Note: the PDK is modified. The flow below ran on IHP SG13G2 with a modified .lib file, in which the cells' delays, pin capacitances and power were randomly rescaled. The results are therefore not those of the original IHP SG13G2. The other PDK files (.lef, .gds, wire RC) are unchanged.

==> src/rtl/frame_serializer.sv <==
// frame_serializer: shifts one Hamming codeword onto the single-wire LightIO line
// as a start bit, LSB-first data, an even parity bit and a stop bit.
module frame_serializer #(
    parameter int FRAME_SIZE   = 15,
    parameter int CLKS_PER_BIT = 4
) (
    input  logic                  clk,
    input  logic                  rst_n,
    input  logic [FRAME_SIZE-1:0] frame_in,
    input  logic                  frame_valid,
    output logic                  frame_ready,
    output logic                  tx_line,
    output logic                  tx_busy,
    output logic                  irq
);

    localparam int BCW = (FRAME_SIZE > 1) ? $clog2(FRAME_SIZE) : 1;
    localparam logic [7:0] CNT_LAST = 8'(CLKS_PER_BIT - 1);
    // The IDLE/irq cycle is also the last stop-bit cycle, so STOP itself runs one cycle short.
    localparam logic [7:0] STOP_LAST = (CLKS_PER_BIT > 1) ? 8'(CLKS_PER_BIT - 2) : 8'd0;
    localparam logic [BCW-1:0] BIT_LAST = BCW'(FRAME_SIZE - 1);

    typedef enum logic [2:0] {
        IDLE,
        START,
        DATA,
        PARITY,
        STOP
    } state_t;

    state_t                state_q, state_d;
    logic [7:0]            cnt_q, cnt_d;
    logic [BCW-1:0]        bit_cnt_q, bit_cnt_d;
    logic [FRAME_SIZE-1:0] shift_q, shift_d;
    logic                  parity_q, parity_d;
    logic                  tx_line_q, tx_line_d;
    logic                  tx_busy_q, tx_busy_d;
    logic                  frame_ready_q, frame_ready_d;
    logic                  irq_q, irq_d;
    logic                  period_end;
    logic                  frame_done;

    always_comb begin
        state_d       = state_q;
        bit_cnt_d     = bit_cnt_q;
        shift_d       = shift_q;
        parity_d      = parity_q;
        tx_line_d     = tx_line_q;
        tx_busy_d     = tx_busy_q;
        frame_ready_d = frame_ready_q;
        irq_d         = 1'b0;
        frame_done    = 1'b0;
        period_end    = (cnt_q == CNT_LAST);
        cnt_d         = period_end ? 8'd0 : cnt_q + 8'd1;

        unique case (state_q)
            IDLE: begin
                cnt_d = 8'd0;
                if (frame_valid && frame_ready_q) begin
                    state_d       = START;
                    shift_d       = frame_in;
                    parity_d      = ^frame_in;
                    bit_cnt_d     = '0;
                    tx_line_d     = 1'b0;
                    tx_busy_d     = 1'b1;
                    frame_ready_d = 1'b0;
                end
            end
            START: begin
                if (period_end) begin
                    state_d   = DATA;
                    tx_line_d = shift_q[0];
                    shift_d   = shift_q >> 1;
                end
            end
            DATA: begin
                if (period_end) begin
                    if (bit_cnt_q == BIT_LAST) begin
                        state_d   = PARITY;
                        tx_line_d = parity_q;
                    end else begin
                        bit_cnt_d = bit_cnt_q + 1'b1;
                        tx_line_d = shift_q[0];
                        shift_d   = shift_q >> 1;
                    end
                end
            end
            PARITY: begin
                if (period_end) begin
                    tx_line_d = 1'b1;
                    if (CLKS_PER_BIT == 1) begin
                        frame_done = 1'b1;
                    end else begin
                        state_d = STOP;
                    end
                end
            end
            STOP: begin
                if (cnt_q == STOP_LAST) begin
                    frame_done = 1'b1;
                end
            end
            default: begin
                state_d = IDLE;
            end
        endcase

        if (frame_done) begin
            state_d       = IDLE;
            cnt_d         = 8'd0;
            tx_line_d     = 1'b1;
            tx_busy_d     = 1'b0;
            frame_ready_d = 1'b1;
            irq_d         = 1'b1;
        end
    end

    always_ff @(posedge clk or negedge rst_n) begin
        if (!rst_n) begin
            state_q       <= IDLE;
            cnt_q         <= 8'd0;
            bit_cnt_q     <= '0;
            shift_q       <= '0;
            parity_q      <= 1'b0;
            tx_line_q     <= 1'b1;
            tx_busy_q     <= 1'b0;
            frame_ready_q <= 1'b1;
            irq_q         <= 1'b0;
        end else begin
            state_q       <= state_d;
            cnt_q         <= cnt_d;
            bit_cnt_q     <= bit_cnt_d;
            shift_q       <= shift_d;
            parity_q      <= parity_d;
            tx_line_q     <= tx_line_d;
            tx_busy_q     <= tx_busy_d;
            frame_ready_q <= frame_ready_d;
            irq_q         <= irq_d;
        end
    end

    assign tx_line     = tx_line_q;
    assign tx_busy     = tx_busy_q;
    assign frame_ready = frame_ready_q;
    assign irq         = irq_q;

endmodule

==> config.mk <==
export PLATFORM = ihp-sg13g2
export DESIGN_NAME = frame_serializer
export DESIGN_NICKNAME = d
export VERILOG_FILES = /design/src/rtl/frame_serializer.sv
export SDC_FILE = /design/constraint.sdc
export NUM_CORES = 1
export LEC_CHECK = 0
export BUFFER_PORTS_ARGS = -buffer_cell sg13g2_buf_4
export CAP_MARGIN = 20
export CORE_MARGIN = 25
export CORE_UTILIZATION = 55
export DETAILED_ROUTE_END_ITERATION = 8
export LIB_FILES = /design/modified/sg13g2_stdcell_typ_1p20V_25C.lib
export PLACE_DENSITY_LB_ADDON = 0.1
export SYNTH_ARGS = -nofsm -noshare
export SYNTH_HDL_FRONTEND = slang
export SYNTH_SLANG_ARGS = --single-unit
==> constraint.sdc <==
create_clock -name clk -period 1.9 [get_ports clk]
set_input_delay 0.38 -clock clk [delete_from_list [all_inputs] [get_ports clk]]
set_output_delay 0.38 -clock clk [all_outputs]
set_load 0.02 [all_outputs]
==> ihp-sg13g2_excerpts/config.mk <==
# Some lines of ihp-sg13g2/config.mk
# A value set with ?= is a default, which the design's own settings replace.
export DONT_USE_CELLS += \
sg13g2_lgcp_1 \
sg13g2_sighold \
sg13g2_slgcp_1 \
sg13g2_dfrbp_2
export IO_PLACER_V ?= Metal2
export IO_PLACER_H ?= Metal3
export CORE_MARGIN ?= 17.5
export PLACE_DENSITY ?= 0.65
export MIN_ROUTING_LAYER    ?= Metal2
export MAX_ROUTING_LAYER    ?= Metal5
==> ihp-sg13g2_excerpts/tech.lef <==
# Some lines of ihp-sg13g2/lef/sg13g2_tech.lef
LAYER Metal2
  TYPE ROUTING ;
  DIRECTION VERTICAL ;
  PITCH 0.48 ;
  WIDTH 0.20 ;
END Metal2
LAYER Metal3
  TYPE ROUTING ;
  DIRECTION HORIZONTAL ;
  PITCH 0.42 ;
  WIDTH 0.20 ;
END Metal3
LAYER Metal4
  TYPE ROUTING ;
  DIRECTION VERTICAL ;
  PITCH 0.48 ;
  WIDTH 0.20 ;
END Metal4
LAYER Metal5
  TYPE ROUTING ;
  DIRECTION HORIZONTAL ;
  PITCH 0.42 ;
  WIDTH 0.20 ;
END Metal5
# Some lines of ihp-sg13g2/lef/sg13g2_stdcell.lef
SITE CoreSite
  CLASS CORE ;
  SIZE 0.48 BY 3.78 ;
END CoreSite
==> ihp-sg13g2_excerpts/setRC.tcl <==
# Some lines of ihp-sg13g2/setRC.tcl
# Resistance in kohm and capacitance in pF, per um of wire. Final timing uses extracted values instead.
set_layer_rc -layer Metal2 -resistance 2.53519E-03 -capacitance 1.69121E-04
set_layer_rc -layer Metal3 -resistance 1.54329E-03 -capacitance 1.82832E-04
set_layer_rc -layer Metal4 -resistance 6.31424E-04 -capacitance 1.66454E-04
set_layer_rc -layer Metal5 -resistance 6.84051E-04 -capacitance 8.57431E-05
set_wire_rc -signal -resistance 2.07259E-03 -capacitance 1.73072E-04
set_wire_rc -clock -resistance 2.48603E-03 -capacitance 1.44812E-04
==> ihp-sg13g2_excerpts/modified/cells.lib <==
/* Modified .lib (not the original IHP SG13G2 values) */
/* Excerpt of the modified library that the flow read. Cells: for some kinds of gate, the type with
   the most total area after synthesis. Some cells of the worst setup path after layout are
   included. Some of that path's arcs have their delay table, with only the index points near the
   path's slews and loads. Of an arc's conditions, only those that set its delay on the path are
   kept. Further tables are examples, with their first few index points only. Other cells,
   attributes and tables are omitted. */
/* /design/modified/sg13g2_stdcell_typ_1p20V_25C.lib (modified) */
library (sg13g2_stdcell_typ_1p20V_25C) {
  delay_model : table_lookup;
  capacitive_load_unit (1,pf);
  leakage_power_unit : "1pW";
  time_unit : "1ns";
  voltage_unit : "1V";
  nom_voltage : 1.2;
  power_lut_template (POWER_7x7ds1) {
    variable_1 : input_transition_time;
    variable_2 : total_output_net_capacitance;
  }
  lu_table_template (TIMING_DELAY_7x7ds1) {
    variable_1 : input_net_transition;
    variable_2 : total_output_net_capacitance;
  }
  power_lut_template (passive_POWER_7x1ds1) {
    variable_1 : input_transition_time;
  }
  cell (sg13g2_a21oi_1) {
    area : 9.072;
    cell_leakage_power : 123.635;
    pin (Y) {
      direction : "output";
      function : "!((A1*A2)+B1)";
    }
    pin (A1) {
      direction : "input";
      capacitance : 0.00268239;
    }
    pin (A2) {
      direction : "input";
      capacitance : 0.00271405;
    }
    pin (B1) {
      direction : "input";
      capacitance : 0.00256168;
    }
  }
  cell (sg13g2_a21oi_2) {
    area : 14.5152;
    pin (Y) {
      direction : "output";
      function : "!((A1*A2)+B1)";
      timing () {
        related_pin : "A1";
        timing_sense : negative_unate;
        timing_type : combinational;
        cell_rise (TIMING_DELAY_7x7ds1) {
          index_1 ("0.0186, 0.0966, 0.174");
          index_2 ("0.001, 0.0468");
          values ( \
            "0.0520808, 0.217794", \
            "0.0821034, 0.257289", \
            "0.0978923, 0.290386" \
          );
        }
      }
    }
    pin (A1) {
      direction : "input";
      capacitance : 0.00517361;
    }
    pin (A2) {
      direction : "input";
      capacitance : 0.00541145;
    }
    pin (B1) {
      direction : "input";
      capacitance : 0.0050197;
    }
  }
  cell (sg13g2_and2_1) {
    area : 9.072;
    cell_leakage_power : 191.278;
    pin (X) {
      direction : "output";
      function : "(A*B)";
      timing () {
        related_pin : "A";
        timing_sense : positive_unate;
        timing_type : combinational;
        cell_rise (TIMING_DELAY_7x7ds1) {
          index_1 ("0.0186, 0.0966");
          index_2 ("0.001, 0.0234");
          values ( \
            "0.0716013, 0.145889", \
            "0.106366, 0.181705" \
          );
        }
      }
    }
    pin (A) {
      direction : "input";
      capacitance : 0.00231373;
    }
    pin (B) {
      direction : "input";
      capacitance : 0.00230787;
    }
  }
  cell (sg13g2_buf_1) {
    area : 7.2576;
    pin (X) {
      direction : "output";
      function : "A";
      timing () {
        related_pin : "A";
        timing_sense : positive_unate;
        timing_type : combinational;
        cell_fall (TIMING_DELAY_7x7ds1) {
          index_1 ("0.0186, 0.0966, 0.174");
          index_2 ("0.039, 0.0648");
          values ( \
            "0.189889, 0.266223", \
            "0.235523, 0.311918", \
            "0.264034, 0.340633" \
          );
        }
      }
    }
    pin (A) {
      direction : "input";
      capacitance : 0.00248973;
    }
  }
  cell (sg13g2_buf_8) {
    area : 23.5872;
    cell_leakage_power : 644.202;
    pin (X) {
      direction : "output";
      function : "A";
    }
    pin (A) {
      direction : "input";
      capacitance : 0.00942236;
    }
  }
  cell (sg13g2_dfrbpq_1) {
    area : 48.9888;
    cell_leakage_power : 474.78;
    pin (Q) {
      direction : "output";
      function : "IQ";
      timing () {
        related_pin : "CLK";
        timing_sense : non_unate;
        timing_type : rising_edge;
        cell_fall (TIMING_DELAY_7x7ds1) {
          index_1 ("0.0186, 0.0966");
          index_2 ("0.001, 0.0234, 0.039");
          values ( \
            "0.209828, 0.2844, 0.331474", \
            "0.260976, 0.33572, 0.38298" \
          );
        }
      }
    }
    pin (CLK) {
      direction : "input";
      capacitance : 0.00293586;
      internal_power () {
        rise_power (passive_POWER_7x1ds1) {
          index_1 ("0.0186, 0.0966");
          values ( \
            "0.01889, 0.0182295" \
          );
        }
      }
    }
    pin (D) {
      direction : "input";
      capacitance : 0.0015048;
    }
    pin (RESET_B) {
      direction : "input";
      capacitance : 0.00539186;
    }
    ff (IQ,IQN) {
      clear : "RESET_B'";
      clocked_on : "CLK";
      next_state : "D";
    }
  }
  cell (sg13g2_inv_1) {
    area : 5.4432;
    cell_leakage_power : 62.3732;
    pin (Y) {
      direction : "output";
      function : "!(A)";
      timing () {
        related_pin : "A";
        timing_sense : negative_unate;
        timing_type : combinational;
        cell_rise (TIMING_DELAY_7x7ds1) {
          index_1 ("0.0186, 0.0966, 0.174");
          index_2 ("0.001, 0.0234, 0.039");
          values ( \
            "0.0185082, 0.0764072, 0.115323", \
            "0.0358501, 0.114641, 0.155108", \
            "0.0445134, 0.144927, 0.190113" \
          );
        }
      }
    }
    pin (A) {
      direction : "input";
      capacitance : 0.00381371;
    }
  }
  cell (sg13g2_mux2_1) {
    area : 18.144;
    cell_leakage_power : 302.997;
    pin (X) {
      direction : "output";
      function : "(!S*A0)+(S*A1)";
      timing () {
        related_pin : "S";
        timing_sense : negative_unate;
        timing_type : combinational;
        when : "(A0 * !A1)";
        cell_rise (TIMING_DELAY_7x7ds1) {
          index_1 ("0.174, 0.3294");
          index_2 ("0.001, 0.0234");
          values ( \
            "0.203488, 0.286672", \
            "0.238762, 0.322022" \
          );
        }
      }
      internal_power () {
        related_pin : "S";
        rise_power (POWER_7x7ds1) {
          index_1 ("0.0186, 0.0966, 0.174");
          index_2 ("0.001, 0.0234");
          values ( \
            "0.00907677, 0.00945737", \
            "0.00898543, 0.00934673", \
            "0.00895423, 0.00924473" \
          );
        }
      }
    }
    pin (A0) {
      direction : "input";
      capacitance : 0.00283616;
    }
    pin (A1) {
      direction : "input";
      capacitance : 0.0029423;
    }
    pin (S) {
      direction : "input";
      capacitance : 0.00515132;
    }
  }
  cell (sg13g2_nand2_1) {
    area : 7.2576;
    cell_leakage_power : 83.683;
    pin (Y) {
      direction : "output";
      function : "!(A*B)";
    }
    pin (A) {
      direction : "input";
      capacitance : 0.00291479;
    }
    pin (B) {
      direction : "input";
      capacitance : 0.0030079;
    }
  }
  cell (sg13g2_nand4_1) {
    area : 10.8864;
    pin (Y) {
      direction : "output";
      function : "!(A*B*C*D)";
      timing () {
        related_pin : "B";
        timing_sense : negative_unate;
        timing_type : combinational;
        cell_fall (TIMING_DELAY_7x7ds1) {
          index_1 ("0.174, 0.3294");
          index_2 ("0.001, 0.0234");
          values ( \
            "0.103982, 0.280436", \
            "0.127951, 0.330145" \
          );
        }
      }
    }
    pin (A) {
      direction : "input";
      capacitance : 0.00289974;
    }
    pin (B) {
      direction : "input";
      capacitance : 0.00304044;
    }
    pin (C) {
      direction : "input";
      capacitance : 0.00305936;
    }
    pin (D) {
      direction : "input";
      capacitance : 0.00302933;
    }
  }
  cell (sg13g2_nor2_1) {
    area : 7.2576;
    cell_leakage_power : 62.1926;
    pin (Y) {
      direction : "output";
      function : "!(A+B)";
    }
    pin (A) {
      direction : "input";
      capacitance : 0.00407451;
    }
    pin (B) {
      direction : "input";
      capacitance : 0.00391154;
    }
  }
  cell (sg13g2_nor4_2) {
    area : 21.7728;
    pin (Y) {
      direction : "output";
      function : "!(A+B+C+D)";
      timing () {
        related_pin : "B";
        timing_sense : negative_unate;
        timing_type : combinational;
        cell_rise (TIMING_DELAY_7x7ds1) {
          index_1 ("0.0966, 0.174");
          index_2 ("0.001, 0.0468");
          values ( \
            "0.164715, 0.509885", \
            "0.185355, 0.536428" \
          );
        }
      }
    }
    pin (A) {
      direction : "input";
      capacitance : 0.0077169;
    }
    pin (B) {
      direction : "input";
      capacitance : 0.00766099;
    }
    pin (C) {
      direction : "input";
      capacitance : 0.00760056;
    }
    pin (D) {
      direction : "input";
      capacitance : 0.00741552;
    }
  }
  cell (sg13g2_o21ai_1) {
    area : 9.072;
    cell_leakage_power : 91.1808;
    pin (Y) {
      direction : "output";
      function : "!((A1+A2)*B1)";
      timing () {
        related_pin : "A1";
        timing_sense : negative_unate;
        timing_type : combinational;
        cell_rise (TIMING_DELAY_7x7ds1) {
          index_1 ("0.0186, 0.0966, 0.174");
          index_2 ("0.001, 0.0234, 0.039");
          values ( \
            "0.0494627, 0.165484, 0.244928", \
            "0.0705577, 0.189464, 0.269117", \
            "0.0842742, 0.209986, 0.289931" \
          );
        }
      }
    }
    pin (A1) {
      direction : "input";
      capacitance : 0.0043493;
    }
    pin (A2) {
      direction : "input";
      capacitance : 0.00430937;
    }
    pin (B1) {
      direction : "input";
      capacitance : 0.00414042;
    }
  }
  cell (sg13g2_or2_1) {
    area : 9.072;
    cell_leakage_power : 85.0223;
    pin (X) {
      direction : "output";
      function : "(A+B)";
      timing () {
        related_pin : "A";
        timing_sense : positive_unate;
        timing_type : combinational;
        cell_rise (TIMING_DELAY_7x7ds1) {
          index_1 ("0.0186, 0.0966");
          index_2 ("0.001, 0.0234, 0.039");
          values ( \
            "0.0484754, 0.105213, 0.142566", \
            "0.0804361, 0.137624, 0.175022" \
          );
        }
      }
    }
    pin (A) {
      direction : "input";
      capacitance : 0.00271563;
    }
    pin (B) {
      direction : "input";
      capacitance : 0.00252683;
    }
  }
  cell (sg13g2_xnor2_1) {
    area : 14.5152;
    cell_leakage_power : 268.778;
    pin (Y) {
      direction : "output";
      function : "!(A^B)";
      timing () {
        related_pin : "A";
        timing_sense : non_unate;
        timing_type : combinational;
        cell_rise (TIMING_DELAY_7x7ds1) {
          index_1 ("0.0186, 0.0966");
          index_2 ("0.001, 0.0234, 0.039");
          values ( \
            "0.0739787, 0.253524, 0.375832", \
            "0.111435, 0.297273, 0.420075" \
          );
        }
      }
      internal_power () {
        related_pin : "B";
        rise_power (POWER_7x7ds1) {
          index_1 ("0.0186, 0.0966, 0.174");
          index_2 ("0.001, 0.0234");
          values ( \
            "0.0100229, 0.00998122", \
            "0.00959801, 0.00979665", \
            "0.00960504, 0.00981422" \
          );
        }
      }
    }
    pin (A) {
      direction : "input";
      capacitance : 0.0069148;
    }
    pin (B) {
      direction : "input";
      capacitance : 0.00625862;
    }
  }
}
Results with the modified .lib:
## Word level (Yosys, flattened, before mapping)

Index checks and enable logic that the tools add are counted.

- $add $sub $neg: 2
- $mul: 0
- Divide/modulo/power cells: 0
- Magnitude comparators: 0
- Eq/ne operators: 17
- Shifts and indexed selects: 0
- Mux-type cells: 34
- Bitwise operators: 0
- Reduce and logical (&&, ||, !) cells: 14

Operators by type and width:

| cell | count |
|---|---|
| 15-bit 2-to-1 mux | 4 |
| 15-bit one-hot mux with 3 select lines | 1 |
| 8-bit 2-to-1 mux | 3 |
| 3-bit 2-to-1 mux | 6 |
| 8-bit by 2-bit equality test with 1-bit output, second input constant | 2 |
| 3-bit != test, second input constant | 5 |
| 3-bit one-hot mux with 5 select lines | 1 |
| 15-bit parity | 1 |
| 1-bit 2-to-1 mux | 14 |
| 4-bit 2-to-1 mux | 3 |
| 2-bit != test, second input constant | 5 |
| 5-bit AND reduction | 2 |
| 8-bit by 1-bit adder with 8-bit output, second input constant | 1 |
| 4-bit one-hot mux with 2 select lines | 1 |
| 3-bit by 2-bit equality test with 1-bit output, second input constant | 2 |
| 6-bit AND reduction | 1 |
| 2-bit nonzero test | 3 |
| 5-bit nonzero test | 1 |
| 4-bit by 1-bit adder with 4-bit output, second input constant | 1 |
| 4-bit equality test, second input constant | 1 |
| 1-bit one-hot mux with 4 select lines | 1 |
| 2-bit AND reduction | 2 |
| 4-bit AND reduction | 1 |
| 3-bit by 1-bit equality test with 1-bit output, second input constant | 1 |
| other kinds (4) | 4 |

- Register bits: 35
- Bits in latches: 0
- RAM bits: 0
- Memory bits (read-only): 0
- Bits of input ports: 18
- Memories kept: 0

## Longest topological paths before layout

- Depth in word-level cells: 5
- Gate-level depth with buffers: 8
- Depth with buffers taken out: 5

## Worst setup path after synthesis

Ideal clock, no wire load.

- Kind: reg-to-reg
- From: reg cnt_q[0]
- To: reg shift_q[10]
- Setup time: 169 ps
- Arrival: 1291 ps
- Required time: 1731 ps
- Setup slack: 440 ps
- Cell stages (with the launch flop): 9
- Path through: dfrbpq_1 -> and2_1 -> buf_2 -> and3_1 -> buf_8 -> a22oi_1 -> buf_4 -> buf_16 -> mux2_1

- Longest elaborated chain between the ends: 3
- Elaborated cells between the ends (all ways): 4
- Classes of those cells: 3 x eq/ne; 1 x reduce/logical

Ends and longest elaborated chain:

| item | line | text |
|---|---|---|
| start: declaration | 32 | `logic [7:0] cnt_q, cnt_d;` |
| start signal: assignment | 131 | `cnt_q <= cnt_d;` |
| 8-bit by 2-bit equality test with 1-bit output * | 53 | `period_end = (cnt_q == CNT_LAST);` |
| 2-bit != test (no source line) | n/a |  |
| 5-bit AND reduction (no source line) * | n/a |  |
| end signal: assignment | 133 | `shift_q <= shift_d;` |
| end: declaration | 34 | `logic [FRAME_SIZE-1:0] shift_q, shift_d;` |

Mark *: on every way between the ends. The rest lies on a longest branch, timed or not.
A chain may end at the register's enable or synchronous reset.

## Final worst setup path

- From: reg cnt_q[3]
- To: reg shift_q[5]

The elaborated chain is that of the path after synthesis.

## The excerpt's cells in the synthesized netlist

Instances and area:

| cell | count | area (µm²) |
|---|---|---|
| dfrbpq_1 | 35 | 1714.6 |
| mux2_1 | 31 | 562.5 |
| xnor2_1 | 15 | 217.7 |
| o21ai_1 | 12 | 108.9 |
| nand2_1 | 12 | 87.1 |
| nor2_1 | 12 | 87.1 |
| buf_8 | 2 | 47.2 |
| a21oi_1 | 4 | 36.3 |
| and2_1 | 4 | 36.3 |
| inv_1 | 5 | 27.2 |
| or2_1 | 3 | 27.2 |
| nand4_1 | 2 | 21.8 |
| nor4_2 | 1 | 21.8 |
| a21oi_2 | 1 | 14.5 |
| buf_1 | 1 | 7.3 |
| other types (17) | 40 | 498.9 |
| all cells | 180 | 3516.3 |

## Cell delays on the worst setup path of the routed design

With extracted wires. A load is pins plus wire; the timer also models wire resistance, so a delay can differ from the table's value at that load.

- Kind: reg-to-reg
- Clock arrival at the launching flip-flop: 0.3157 ns

Arc by arc:

| cell | arc | edges | wire delay to the input (ns) | input transition (ns) | load capacitance (pF) | cell delay (ns) | output arrival (ns) |
|---|---|---|---|---|---|---|---|
| dfrbpq_1 | CLK -> Q | rise -> fall | 0.0000 | 0.0574 | 0.0259 | 0.3172 | 0.6329 |
| nor4_2 | B -> Y | fall -> rise | 0.0003 | 0.1158 | 0.0118 | 0.2518 | 0.8850 |
| nand4_1 | B -> Y | rise -> fall | 0.0001 | 0.2037 | 0.0129 | 0.2050 | 1.0902 |
| a21oi_2 | A1 -> Y | fall -> rise | 0.0002 | 0.1677 | 0.0084 | 0.1274 | 1.2178 |
| a22oi_1 | B2 -> Y | rise -> fall | 0.0001 | 0.0802 | 0.0090 | 0.1131 | 1.3309 |
| buf_1 | A -> X | fall -> fall | 0.0001 | 0.1102 | 0.0520 | 0.2786 | 1.6096 |
| mux2_1 | S -> X | fall -> rise | 0.0007 | 0.2200 | 0.0038 | 0.2244 | 1.8347 |

- Arrival: 1.8347 ns
- Required time: 2.0514 ns
- Setup slack: 0.2166 ns

Results with the modified .lib:
==> metrics.log <==
[metrics] Fin Clk Skew: 0.01074 ns
[metrics] 1st-iter DRT viols: 62
[metrics] Largest stage delay, worst path: 0.32 ns
[metrics] headroom to the max-slew limit: 0.8710
[metrics] Seq/Total Area, Yosys: 0.4876
[metrics] number of placed cells counting well taps: about 210
[metrics] wire length of the first global-routing pass: 9000 um
[metrics] Pre-antenna DRT Iters: 4
[metrics] number of buffers inserted during clock tree synthesis: 9
[metrics] initial cell density of the core: 0.5873
[metrics] most instantiated flip-flop cell in the synthesis netlist: sg13g2_dfrbpq_1
[metrics] leading cell type in the layout, fill and taps excluded: sg13g2_dfrbpq_1
[metrics] H-Tree Level Count: 3
[metrics] Max FO, Critical Path: 8
[metrics] fillers: 295
[metrics] most used cells in the layout excluding fill and tap cells: sg13g2_dfrbpq_1, sg13g2_mux2_1, sg13g2_buf_4
[metrics] diodes inserted: 0
[metrics] Top Ports: 22
[metrics] Root Buffer Master: sg13g2_buf_4
[metrics] class of the most critical setup path: register to register
[metrics] overall power: about 3.5 mW
[metrics] clock insertion delay at the later pin of the skew report: ~0.32 ns
[metrics] antenna violations before repair: 0
[metrics] Layout area overhead: 12.69%
[metrics] tap cells: 0
[metrics] cell count after synthesis: 180
[metrics] maximum count of clock buffers along a single path: 2
[metrics] Top delay family on crit path: simple AND/OR/NAND/NOR gates
[metrics] via count of the first global-routing pass: 1,459
[metrics] Detail Route Antenna Nets: 0
[metrics] detailed-route DRC error count: 0
[metrics] max cap viols: 0
[metrics] power density over the cells: 884.4 nW/um^2
[metrics] VDD IR-drop max: 10.11 mV
[metrics] net count reported at finish: 237
[metrics] Hold Vio Cnt, Final: 0
[metrics] sinks on the clock net: 35
[metrics] final instance count without filler cells: about 220
[metrics] Avg WL per Cell: 24.61 um
[metrics] RSZ-0062 raised after global routing: false
[metrics] Die X-Extent: 130.0 um
[metrics] post-layout min period: 1.683 ns
[metrics] number of buffers inserted for hold repair after clock tree synthesis: 0
[metrics] final routed wirelength across all metal layers: ~5500 um
[metrics] Core Box Area: between 5000 and 6000 um^2
[metrics] Crit path arrival time: about 1.8 ns
[metrics] Final TNS setup: 0 ns
[metrics] Die Height: 130.0 um
[metrics] post-route clock period utilization: 0.8860
[metrics] critical path endpoint category: register
[metrics] count of different cell masters after synthesis: 32
[metrics] outcome: finished, final reports clean
[metrics] Final Max Slew Viols: 0
[metrics] synthesized netlist net count: 198
[metrics] count of synthesis-stage warnings from yosys: 1
[metrics] Overall Global Routing Usage: 0.04669
[metrics] slew at the pin with the worst max-slew slack: 0.3236 ns
[metrics] FF+latch count, synth: 35
[metrics] Critical Path RT: 2.05 ns
[metrics] leftover overflow at the end of global routing: 0
[metrics] post_cts resized: 0
[metrics] RR Startpoint: cnt_q[3]$_DFF_PN0_
[metrics] number of vias per cell: 6.095
[metrics] fraction of layout cells with a size suffix above 1: 0.1937
[metrics] achievable clock frequency: 594.1 MHz
[metrics] worst hold path class: input pin to register
[metrics] area of the die: between 15,000 and 20,000 um^2
[metrics] TritonCTS clock tree: done
[metrics] sum of buffers and inverters on the critical path: 1
[metrics] cells along the critical path: nor4_2, nand4_1, a21oi_2, a22oi_1, buf_1, mux2_1
[metrics] total via count after detailed routing: roughly 1,400
[metrics] largest net degree at the start of global routing: 9
[metrics] startpoint class of the critical path: register
[metrics] hold wc startpoint: frame_valid
[metrics] Rows: 20
[metrics] Setup Fix Bufs, Post-CTS: 0
[metrics] leakage power of the design: 169.9 nW
[metrics] CTS clock-pin slew for the worst setup and hold paths: around 0.060 ns
[metrics] final setup fails: 0
[metrics] number of input and output port buffers inserted: 21
[metrics] crit path max-delay cell type: sg13g2_dfrbpq_1
[metrics] number of max-fanout violations in the final report: 0
[metrics] Post-Synthesis Mean Instance Area: 19.54 um^2
[metrics] Detailed Place HPWL: 4310 um
[metrics] Cell Area, Synth: about 3500 um^2
[metrics] weighted congestion reported at the end of routability-driven placement: 0.4759
[metrics] crit path launch: cnt_q[3]$_DFF_PN0_
==> report_power, final <==
| part | switching [mW] | total, mW | internal (mW) |
|---|---|---|---|
| registers | 0.113 | 2.34 | 2.23 |
| logic | 0.306 | 0.753 | 0.447 |
| clock network | 0.181 | 0.412 | 0.231 |
| total | 0.600 | 3.50 | 2.90 |
==> worst reg2reg max path, stage by stage, from the launching register on <==
cell	delay [ns]
sg13g2_dfrbpq_1	0.32
sg13g2_nor4_2	0.25
sg13g2_nand4_1	0.21
sg13g2_a21oi_2	0.13
sg13g2_a22oi_1	0.11
sg13g2_buf_1	0.28
sg13g2_mux2_1	0.23
==> synth_stat cells, types with 3 or more instances <==
cell / instances / area share
sg13g2_nand2_1: 12 / 0.025
sg13g2_or2_1: 3 / 0.0077
sg13g2_inv_1: 5 / 0.0077
sg13g2_mux2_1: 31 / 0.16
sg13g2_xnor2_1: 15 / 0.062
sg13g2_nand2b_1: 6 / 0.015
sg13g2_o21ai_1: 12 / 0.031
sg13g2_dfrbpq_1: 35 / 0.49
sg13g2_nor2_1: 12 / 0.025
sg13g2_nor3_1: 3 / 0.0077
sg13g2_nand3_1: 4 / 0.010
sg13g2_xor2_1: 7 / 0.029
sg13g2_and2_1: 4 / 0.010
sg13g2_a21oi_1: 4 / 0.010
==> stage by stage <==
step / setup slack, ns / cell area, um^2 / util / hold slack (ns)
finish: 0.2166 / 3963 / 0.6618 / 0.3233
detailed placement: 0.1739 / 3787 / 0.6324 / 0.3414
floorplan: 0.4404 / 3516 / - / 0.3255
CTS: 0.1981 / 3963 / 0.6618 / 0.3057
global route: 0.07506 / 3963 / 0.6618 / 0.3128
global placement: 0.2446 / 3787 / 0.6324 / 0.3405
==> state kept, by name, indices dropped and copies added, names as in the netlist <==
signal / flops
shift_q: 15
cnt_q: 8
bit_cnt_q: 4
state_q: 3
frame_ready: 1
irq: 1
parity_q: 1
tx_busy: 1
tx_line: 1
==> layout make-up <==
class | instances | area [um^2] | area share
sequential | 35 | 1715 | 0.4327
multi-input combinational | 132 | 1628 | 0.4107
inverter | 5 | 27.22 | 0.006868
timing repair buffer | 36 | 417.3 | 0.1053
clock buffer | 14 | 176.0 | 0.04441
==> final timing paths <==
kind                                           end  slack, ns  cells after the start
max in group asynchronous       cnt_q[3]$_DFF_PN0_       1.01                      3
hold / removal             frame_ready$_DFFE_PN1P_       0.32                      3
setup reg to reg            shift_q[5]$_DFFE_PN0P_       0.22                      6
setup / recovery            shift_q[5]$_DFFE_PN0P_       0.22                      6
hold reg to reg               parity_q$_DFFE_PN0P_       0.36                      2
min in group asynchronous  shift_q[11]$_DFFE_PN0P_       0.35                      1
==> metal layers <==
layer,vias to the layer above,GRT usage,wire (um)
Metal1,733,-,-
Metal2,606,0.1228,3116
Metal5,-,0,0
Metal3,14,0.07002,2280
Metal4,0,0,65
==> cell families after synthesis <==
group,after synthesis,share of synthesized area
buffers and inverters,13,0.04954
DFF,35,0.4876
AOI/OAI and AO/OA,22,0.06397
xor gates and xnor gates,22,0.09082
muxes,31,0.1600
and+or+nand+nor,57,0.1481
Power figures use the tool's default switching activity.
